## src/rtl/mips_pkg.sv

```systemverilog
// Shared encodings for the multicycle MIPS control path.
package mips_pkg;

  localparam logic [5:0] OP_RTYPE = 6'h00;
  localparam logic [5:0] OP_J     = 6'h02;
  localparam logic [5:0] OP_BEQ   = 6'h04;
  localparam logic [5:0] OP_ADDI  = 6'h08;
  localparam logic [5:0] OP_LW    = 6'h23;
  localparam logic [5:0] OP_SW    = 6'h2B;

  localparam logic [1:0] ALU_ADD   = 2'b00;
  localparam logic [1:0] ALU_SUB   = 2'b01;
  localparam logic [1:0] ALU_FUNCT = 2'b10;

  localparam logic [1:0] SRCB_REG    = 2'b00;
  localparam logic [1:0] SRCB_FOUR   = 2'b01;
  localparam logic [1:0] SRCB_IMM    = 2'b10;
  localparam logic [1:0] SRCB_IMM_SH = 2'b11;

  localparam logic [1:0] PCS_ALU    = 2'b00;
  localparam logic [1:0] PCS_ALUOUT = 2'b01;
  localparam logic [1:0] PCS_JUMP   = 2'b10;

  localparam logic [1:0] HALT_NONE    = 2'b00;
  localparam logic [1:0] HALT_ILLEGAL = 2'b01;
  localparam logic [1:0] HALT_TIMEOUT = 2'b10;

  typedef enum logic [3:0] {
    ST_IDLE, ST_FETCH, ST_DECODE, ST_MEM_ADDR, ST_MEM_READ, ST_MEM_WB,
    ST_MEM_WRITE, ST_EXECUTE, ST_R_WB, ST_ADDI_EXEC, ST_ADDI_WB,
    ST_BRANCH, ST_JUMP, ST_HALT
  } mc_state_t;

  // Datapath control word decoded from the current state.
  typedef struct packed {
    logic       pc_write;
    logic       pc_write_cond;
    logic [1:0] pc_source;
    logic       i_or_d;
    logic       mem_read;
    logic       mem_write;
    logic       ir_write;
    logic       mem_to_reg;
    logic       reg_dst;
    logic       reg_write;
    logic       alu_src_a;
    logic [1:0] alu_src_b;
    logic [1:0] alu_op;
    logic       instr_done;
  } mc_ctl_t;

endpackage

```

## src/rtl/mem_wait_timer.sv

```systemverilog
// Memory wait-state watchdog: clear/increment/saturate counter with an
// expired flag at LIMIT. LIMIT of 0 disables expiry.
module mem_wait_timer #(
  parameter int LIMIT = 16,
  parameter int W     = 8
) (
  input  logic clk,
  input  logic rst,
  input  logic clr,
  input  logic inc,
  output logic expired
);

  logic [W-1:0] cnt;

  // Count stalled wait cycles; hold at all-ones rather than wrapping.
  always_ff @(posedge clk or negedge rst) begin
    if (!rst)                   cnt <= '0;
    else if (clr)               cnt <= '0;
    else if (inc && cnt != '1)  cnt <= cnt + W'(1);
  end

  assign expired = (LIMIT != 0) && (cnt == W'(LIMIT));

endmodule

```

## src/rtl/mc_control.sv

```systemverilog
// Multicycle MIPS control FSM: sequences fetch/decode/execute/mem/writeback,
// stalls on mem_ready, halts on illegal opcode or memory timeout.
module mc_control
  import mips_pkg::*;
#(
  parameter int MEM_TIMEOUT  = 16,
  parameter int TO_CNT_WIDTH = 8
) (
  input  logic       clk,
  input  logic       rst,
  input  logic       start,
  input  logic [5:0] opcode,
  input  logic       mem_ready,
  output logic       pc_write,
  output logic       pc_write_cond,
  output logic [1:0] pc_source,
  output logic       i_or_d,
  output logic       mem_read,
  output logic       mem_write,
  output logic       ir_write,
  output logic       mem_to_reg,
  output logic       reg_dst,
  output logic       reg_write,
  output logic       alu_src_a,
  output logic [1:0] alu_src_b,
  output logic [1:0] alu_op,
  output logic       instr_done,
  output logic       halted,
  output logic [1:0] halt_cause
);

  mc_state_t  state, state_nxt;
  logic [1:0] cause_q, cause_nxt;
  logic       wait_st, expired;
  mc_ctl_t    ctl;

  assign wait_st = (state == ST_FETCH) || (state == ST_MEM_READ) ||
                   (state == ST_MEM_WRITE);

  // Counter restarts on every state change, so each wait state starts fresh.
  mem_wait_timer #(.LIMIT(MEM_TIMEOUT), .W(TO_CNT_WIDTH)) u_timer (
    .clk     (clk),
    .rst     (rst),
    .clr     (state_nxt != state),
    .inc     (wait_st && !mem_ready),
    .expired (expired)
  );

  // Next-state selection; a same-cycle mem_ready beats the watchdog.
  always_comb begin
    state_nxt = state;
    cause_nxt = cause_q;
    if (wait_st && !mem_ready && expired) begin
      state_nxt = ST_HALT;
      cause_nxt = HALT_TIMEOUT;
    end else begin
      case (state)
        ST_IDLE:      if (start) state_nxt = ST_FETCH;
        ST_FETCH:     if (mem_ready) state_nxt = ST_DECODE;
        ST_DECODE: begin
          case (opcode)
            OP_RTYPE:     state_nxt = ST_EXECUTE;
            OP_LW, OP_SW: state_nxt = ST_MEM_ADDR;
            OP_ADDI:      state_nxt = ST_ADDI_EXEC;
            OP_BEQ:       state_nxt = ST_BRANCH;
            OP_J:         state_nxt = ST_JUMP;
            default: begin
              state_nxt = ST_HALT;
              cause_nxt = HALT_ILLEGAL;
            end
          endcase
        end
        ST_MEM_ADDR:  state_nxt = (opcode == OP_SW) ? ST_MEM_WRITE : ST_MEM_READ;
        ST_MEM_READ:  if (mem_ready) state_nxt = ST_MEM_WB;
        ST_MEM_WRITE: if (mem_ready) state_nxt = ST_FETCH;
        ST_EXECUTE:   state_nxt = ST_R_WB;
        ST_ADDI_EXEC: state_nxt = ST_ADDI_WB;
        ST_MEM_WB, ST_R_WB, ST_ADDI_WB, ST_BRANCH, ST_JUMP:
                      state_nxt = ST_FETCH;
        ST_HALT:      state_nxt = ST_HALT;
        default:      state_nxt = ST_IDLE;
      endcase
    end
  end

  // State and latched halt cause.
  always_ff @(posedge clk or negedge rst) begin
    if (!rst) begin
      state   <= ST_IDLE;
      cause_q <= HALT_NONE;
    end else begin
      state   <= state_nxt;
      cause_q <= cause_nxt;
    end
  end

  // Control word decode; only FETCH and MEM_WRITE look at mem_ready.
  always_comb begin
    ctl = '0;
    case (state)
      ST_FETCH: begin
        ctl.mem_read  = 1'b1;
        ctl.alu_src_b = SRCB_FOUR;
        ctl.alu_op    = ALU_ADD;
        ctl.pc_source = PCS_ALU;
        ctl.ir_write  = mem_ready;
        ctl.pc_write  = mem_ready;
      end
      ST_DECODE:    ctl.alu_src_b = SRCB_IMM_SH;
      ST_MEM_ADDR, ST_ADDI_EXEC: begin
        ctl.alu_src_a = 1'b1;
        ctl.alu_src_b = SRCB_IMM;
      end
      ST_MEM_READ: begin
        ctl.mem_read = 1'b1;
        ctl.i_or_d   = 1'b1;
      end
      ST_MEM_WB: begin
        ctl.reg_write  = 1'b1;
        ctl.mem_to_reg = 1'b1;
        ctl.instr_done = 1'b1;
      end
      ST_MEM_WRITE: begin
        ctl.mem_write  = 1'b1;
        ctl.i_or_d     = 1'b1;
        ctl.instr_done = mem_ready;
      end
      ST_EXECUTE: begin
        ctl.alu_src_a = 1'b1;
        ctl.alu_src_b = SRCB_REG;
        ctl.alu_op    = ALU_FUNCT;
      end
      ST_R_WB: begin
        ctl.reg_write  = 1'b1;
        ctl.reg_dst    = 1'b1;
        ctl.instr_done = 1'b1;
      end
      ST_ADDI_WB: begin
        ctl.reg_write  = 1'b1;
        ctl.instr_done = 1'b1;
      end
      ST_BRANCH: begin
        ctl.alu_src_a     = 1'b1;
        ctl.alu_src_b     = SRCB_REG;
        ctl.alu_op        = ALU_SUB;
        ctl.pc_write_cond = 1'b1;
        ctl.pc_source     = PCS_ALUOUT;
        ctl.instr_done    = 1'b1;
      end
      ST_JUMP: begin
        ctl.pc_write   = 1'b1;
        ctl.pc_source  = PCS_JUMP;
        ctl.instr_done = 1'b1;
      end
      default: ctl = '0;
    endcase
  end

  assign pc_write      = ctl.pc_write;
  assign pc_write_cond = ctl.pc_write_cond;
  assign pc_source     = ctl.pc_source;
  assign i_or_d        = ctl.i_or_d;
  assign mem_read      = ctl.mem_read;
  assign mem_write     = ctl.mem_write;
  assign ir_write      = ctl.ir_write;
  assign mem_to_reg    = ctl.mem_to_reg;
  assign reg_dst       = ctl.reg_dst;
  assign reg_write     = ctl.reg_write;
  assign alu_src_a     = ctl.alu_src_a;
  assign alu_src_b     = ctl.alu_src_b;
  assign alu_op        = ctl.alu_op;
  assign instr_done    = ctl.instr_done;
  assign halted        = (state == ST_HALT);
  assign halt_cause    = cause_q;

endmodule
```

## config.mk

```make
export PLATFORM = asap7
export DESIGN_NAME = mc_control
export DESIGN_NICKNAME = d
export VERILOG_FILES = /design/src/rtl/mips_pkg.sv /design/src/rtl/mem_wait_timer.sv /design/src/rtl/mc_control.sv
export SDC_FILE = /design/constraint.sdc
export NUM_CORES = 1
export LEC_CHECK = 0
export BUFFER_PORTS_ARGS = -buffer_cell BUFx4_ASAP7_75t_R
export CAP_MARGIN = 30
export CORE_MARGIN = 1.5
export CORE_UTILIZATION = 59
export CORNER = WC
export DETAILED_ROUTE_END_ITERATION = 12
export PLACE_DENSITY_LB_ADDON = 0.15
export SYNTH_ARGS = -nofsm -noshare
export SYNTH_HDL_FRONTEND = slang
export SYNTH_SLANG_ARGS = --single-unit
```

## constraint.sdc

```tcl
# times in ps, capacitances in fF
create_clock -name clk -period 1080 [get_ports clk]
set_input_delay 108 -clock clk [delete_from_list [all_inputs] [get_ports clk]]
set_output_delay 108 -clock clk [all_outputs]
set_load 5 [all_outputs]
```

### Word level (Yosys, flattened, before mapping)

Cells that the tools add are included.
W data, S select, Z words.

* register bits after elaboration: 14
* latch bits: 0
* memory bits (writable): 0
* bits in read-only memories: 0
* input port bits: 10
* output and inout port bits: 20
* word-level logic and storage cells: 72
* memories: 0

* add/subtract/negate cells: 1
* $mul: 0
* divide/modulo/power cells: 0
* $lt $le $gt $ge: 0
* equality and inequality tests: 22
* shifts and indexed selects: 0
* multiplexer cells: 27
* bitwise operators: 0
* reduce and logical (&&, ||, !) cells: 19

Operators by type and width (number)
* $pmux W4 S10: 1
* $eq A4 B4 Y1 const B: 6
* $mux W4: 5
* $pmux W4 S5: 1
* $eq A4 B3 Y1 const B: 4
* $mux W8: 2
* $eq A6 B6 Y1 const B: 2
* $mux W1: 9
* $add A8 B1 Y8 const B: 1
* $eq A4 B2 Y1 const B: 2
* $eq A8 B5 Y1 const B: 1
* $mux W2: 4
* $ne A8 B8 Y1 const B: 1
* $pmux W2 S2: 2
* $reduce_or A2 Y1: 4
* $eq A6 B2 Y1 const B: 1
* $eq A6 B3 Y1 const B: 1
* $eq A6 B4 Y1 const B: 1
* $logic_not A6 Y1: 1
* $pmux W2 S3: 1
* $reduce_or A6 Y1: 1
* $reduce_or A5 Y1: 1
* $eq A4 B1 Y1 const B: 1
* $logic_not A4 Y1: 1
* other kinds (10): 15

### Longest topological paths before layout

* depth in word-level cells: 8
* mapped depth: 9
* mapped depth without buffers: 6

### Cells and area by module

From an unflattened synthesis, not the netlist that was laid out.

* cells, all modules: 142
* area total of the unflattened synthesis: 17.788 sq um

Modules (own cells, without submodules)
* mc_control: instances 1, cells an instance 99, area each 11.183 sq um, seq. area each 2.274 sq um
* mem_wait_timer: instances 1, cells an instance 43, area each 6.605 sq um, seq. area each 3.033 sq um

### Least setup slack after synthesis

No wires, ideal clock.

* path kind: input port to flip-flop
* start point: in opcode[0]
* end point: reg u_timer.cnt[1]
* setup time: 10.6 ps
* arrival: 500.8 ps
* path slack: 568.7 ps
* cell stages on the path: 8
* path buffers: 2
* cells stage by stage: OR5x1 > OR2x2 > AO32x1 > OR4x1 > BUFx6f > XNOR2x1 > OA211x2 > BUFx6f

* longest elaborated chain between the ends: 7
* elaborated cells between the ends (all ways): 14

RTL lines
* start, declared: RTL line mc_control.sv:12 `input logic [5:0] opcode,`
* $eq A6 B6 Y1: RTL line mc_control.sv:61 `case (opcode)`
* $reduce_or A2 Y1: RTL line mc_control.sv:61
* $pmux W4 S5 (*): RTL line mc_control.sv:61
* $pmux W4 S10 (*): RTL line mc_control.sv:57 `case (state)`
* $mux W4 (*): RTL line mc_control.sv:53 `if (wait_st && !mem_ready && expired) begin`
* via state_nxt[0]: RTL line mc_control.sv:32 `mc_state_t state, state_nxt;`
* $ne A4 B4 Y1 (*): RTL line mc_control.sv:44 `.clr (state_nxt != state),`
* $mux W8 or $reduce_bool A2 Y1 (tied branches)
* end signal, assigned: RTL line mem_wait_timer.sv:20 `else if (inc && cnt != '1) cnt <= cnt + W'(1);`
* end, declared: RTL line mem_wait_timer.sv:14 `logic [W-1:0] cnt;`

Mark *: on every way through the listed nets, which the timed path passes. The rest lies on a longest branch.
A chain may end at the register's enable or synchronous reset.

### Worst setup path in the final report

* start point: reg state[1]
* end point: out instr_done

* longest elaborated chain between the ends: 3
* elaborated cells between the ends (all ways): 8

RTL lines
* start, declared: RTL line mc_control.sv:32
* start signal, assigned: RTL line mc_control.sv:92 `state <= state_nxt;`
* $eq A4 B4 Y1 or $eq A4 B3 Y1 (tied branches): RTL line mc_control.sv:100 `case (state)`
* $reduce_or A5 Y1 (no source line)
* $pmux W1 S2 (*): RTL line mc_control.sv:100
* end, declared: RTL line mc_control.sv:27 `output logic instr_done,`

Every way passes the cells marked *; elsewhere a longest branch is shown, timed or not.

==> flow_summary.rst <==
.. list-table::
   :header-rows: 1

   * - Metric
     - Value
   * - Diode count
     - 0
   * - Crit-path slowest cell
     - DFFASRHQNx1
   * - Area of the core
     - 30.0 um2
   * - Final Hold Vio Count
     - 0
   * - Detailed placer's ending HPWL
     - 312 um
   * - CTS tree
     - built
   * - Average wire length per cell after detail routing
     - between 1.5 and 2 um
   * - DR DRC count
     - 0
   * - Number of buffers inserted during clock tree synthesis
     - 3
   * - Total grt overflow
     - 0
   * - Aggregate global-route resource usage
     - under 10%
   * - Global-route wire length before repair
     - around 640 um
   * - Kind of path behind the tightest hold check
     - input port to asynchronous set/reset pin
   * - Number of instances in the synthesized netlist
     - 150
   * - Core Rows
     - 20
   * - Startpoint of the lowest-slack register-to-register path
     - state[1]$_DFF_PN0_
   * - Avg Inst Size Synth
     - around 0.12 um2
   * - Post-DRT Antenna Nets
     - 0
   * - Master cell of the clock root buffer
     - BUFx2
   * - Tcrit/Tclk final
     - around 59%
   * - Synthesis-stage register bit count
     - 14
   * - Insertion delay of the later-clocked pin in the worst-skew pair
     - around 64 ps
   * - Wire length on M3
     - around 200 um
   * - Setup clock skew after layout
     - between 6 and 7 ps
   * - Max-slew headroom at the worst pin
     - a little under two fifths
   * - DIE AREA
     - roughly 74 um2
   * - Total leakage power
     - 290 nW
   * - Highest attainable clock frequency
     - 1.58 GHz
   * - Result of the run
     - completed
   * - Clock Pin Slew Worst Setup and Hold Paths
     - 39 ps
   * - Fin crit period
     - approximately 630 ps
   * - Via count
     - ~1500
   * - Number of max-slew violations in the final report
     - 0
   * - Path depth of the worst reg2reg path
     - 6
   * - Critical Path RT
     - 972 ps
   * - Layout Nets
     - around 190
   * - Post-synthesis instance area
     - roughly 18 um2
   * - Total routed wirelength
     - between 300 and 400 um
   * - Vias in the first global route
     - ~1400
   * - Via-per-instance ratio
     - a little under 7
   * - Critical path launch point type
     - register
   * - Io pins
     - 30
   * - Number of clock sinks seen by CTS
     - 14
   * - Die boundary width
     - 8.58 um
   * - Destination of the worst register-to-register timing path
     - u_timer.cnt[0]$_DFFE_PN0P_
   * - Pin count of the biggest net entering global routing
     - 19
   * - Layout cell share with drive strength beyond 1
     - between 40% and 50%
   * - Peak supply drop
     - between 3000 and 4000 uV
   * - CP cell instances
     - INVx1 -> AND3x1 -> AO21x1 -> AND3x1 -> AO21x1 -> BUFx4
   * - Critical path class
     - register to output port
   * - Kind of cell adding the most delay to the critical path
     - flip-flops
   * - Maximum fanout count along the critical path
     - 18
   * - Final-layout fill cell count
     - 160
   * - Sequential cell area fraction in the yosys report
     - between 20% and 30%
   * - Critical path endpoint category
     - output port
   * - Register-to-register setup slack
     - around 480 ps
   * - Chip Height
     - between 8 and 9 um
   * - Number of endpoints failing setup at the final stage
     - 0
   * - H-tree lvl count
     - 1
   * - Total of warnings raised by yosys
     - 1
   * - Number of buffers between clock root and the deepest sink
     - 2
   * - Post-route M2 wirelength
     - ~140 um
   * - Final RePlAce weighted congestion
     - between 0.5 and 0.6
   * - Number of buffers inserted by hold repair at cts
     - 0
   * - Worst Tran Pin Value
     - ~200 ps
   * - Number of buffer cells added on primary ports
     - 29
   * - CTS resizes
     - 0
   * - WP data arrival
     - around 530 ps
   * - Unique cell type count in the Yosys netlist
     - 32
   * - M4 WL post-DR
     - ~43 um
   * - Core utilization of the finished layout
     - between 70 and 80%
   * - Effective utilization at floorplan
     - around three fifths
   * - Violation count after the first detailed-routing iteration
     - 65
   * - Number of max-cap violations
     - 0
   * - Number of buffers and inverters on the critical path
     - 2
   * - First-pass iteration count of the detailed router
     - 2
   * - Worst path max stage delay
     - roughly 170 ps
   * - RSZ-0062 raised after global routing
     - no
   * - Postcts setup bufs
     - 0
   * - Signed area change from the synthesized netlist to the final layout
     - 20.2%
   * - TNS Setup
     - 0 ps
   * - Power per standard cell area
     - around 4000 mW/mm2
[kinds of logic (layout without fill, tap and decap cells)]
| kind of cell | after synthesis | count (layout) | share of synthesized area [%] |
|---|---|---|---|
| buffers and inverters | 28 | 47 | 10.4 |
| AO/OA/AOI/OAI | 34 | 34 | 19.7 |
| AND/OR/NAND/NOR | 65 | 65 | 33.7 |
| XOR/XNOR | 8 | 8 | 7.06 |
| flip-flops | 14 | 14 | 28.9 |
| other | 1 | 14 | 0.238 |
[sequential cells by signal, indices dropped and copies added, names as in the netlist]
signal       count
u_timer.cnt      8
state            4
halt_cause       2
[worst max path at each step]
stage / from / end / slack [ps] / cells past startpoint
after global placement: state[1]$_DFF_PN0_ / u_timer.cnt[0]$_DFFE_PN0P_ / 503 / 6
after floorplan: opcode[0] / u_timer.cnt[1]$_DFFE_PN0P_ / 569 / 8
final: state[1]$_DFF_PN0_ / instr_done / 445 / 6
after global routing: state[1]$_DFF_PN0_ / instr_done / 429 / 6
after detailed placement: state[1]$_DFF_PN0_ / u_timer.cnt[0]$_DFFE_PN0P_ / 497 / 6
after CTS: state[1]$_DFF_PN0_ / instr_done / 452 / 6
[where the power goes]
| part | switching, mW | leakage (nW) | internal, mW |
|---|---|---|---|
| Clock | 0.00372 | 2.83 | 0.00223 |
| Combinational | 0.0316 | 259 | 0.0294 |
| Sequential | 0.00752 | 27.9 | 0.0116 |
| Total | 0.0428 | 290 | 0.0433 |
[synthesized netlist by cell type]
library cell / number / area (um2)
OA211x2: 6 / 0.700
AOI21x1: 3 / 0.350
AO21x1: 12 / 1.05
OA21x2: 8 / 0.816
AND3x1: 18 / 1.57
OR4x1: 6 / 0.612
XNOR2x2: 6 / 0.962
OA221x2: 1 / 0.233
OR3x1: 2 / 0.175
BUFx6f: 2 / 0.292
AND3x2: 5 / 0.510
DFFASRHQNx1: 14 / 5.31
OR5x2: 1 / 0.131
INVx2: 1 / 0.0583
XOR2x2: 1 / 0.160
OR5x1: 1 / 0.117
TIEHIx1: 1 / 0.0437
AND5x1: 3 / 0.350
BUFx4f: 2 / 0.233
XNOR2x1: 1 / 0.175
INVx4: 1 / 0.0875
BUFx2: 8 / 0.583
OAI21x1: 2 / 0.233
AND2x2: 11 / 0.962
AND4x1: 3 / 0.306
AO32x1: 2 / 0.233
NOR2x1: 7 / 0.612
OR2x2: 3 / 0.262
NAND2x1: 3 / 0.262
BUFx3: 1 / 0.0875
INVx1: 13 / 0.569
NOR3x1: 2 / 0.321
[per-layer routing]
| layer | part of all wire (%) | GRT usage, % | up-vias |
|---|---|---|---|
| M2 | 35 | 13.7 | 798 |
| M6 | 0 | 0 | 0 |
| M1 | - | - | 575 |
| M4 | 11 | 2.16 | 21 |
| M5 | 2.1 | 1.76 | 0 |
| M3 | 51 | 13.8 | 102 |
| M7 | 0 | 0 | - |
[layout by cell type, fill, tap and decap left out]
cell type / instances
AND2x2: 11
AND3x1: 18
AND3x2: 5
AND4x1: 3
AND5x1: 3
AO21x1: 12
AO32x1: 2
AOI21x1: 3
BUFx2: 3
BUFx4: 29
DFFASRHQNx1: 14
INVx1: 13
INVx2: 1
INVx4: 1
NAND2x1: 3
NOR2x1: 7
NOR3x1: 2
OA211x2: 6
OA21x2: 8
OA221x2: 1
OAI21x1: 2
OR2x2: 3
OR3x1: 2
OR4x1: 6
OR5x1: 1
OR5x2: 1
TIEHIx1: 14
XNOR2x1: 1
XNOR2x2: 6
XOR2x2: 1
[stage by stage]
step	std cells	worst slack [ps]	instance area [um2]	hold slack [ps]	total power, mW
finish	222	445	22.1	43.3	0.0864
floorplan	163	569	18.9	79.8	0.0715
detailed placement	219	497	21.9	102	0.0804
global placement	219	503	21.9	98.0	0.0794
CTS	222	452	22.1	43.1	0.0864
global route	222	429	22.1	39.9	0.0898
[area by class of cell]
type / count / area [um2] / share of cell area (%)
tie cells: 14 / 0.612 / 2.77
repair buffers: 29 / 2.96 / 13.4
multi-input cells: 107 / 11.1 / 50.3
well taps: 40 / 1.17 / 5.28
inverters: 15 / 0.714 / 3.23
flip-flops and latches: 14 / 5.31 / 24.0
clock buffers: 3 / 0.219 / 0.990
No activity file was read; power rests on OpenSTA's default activity.
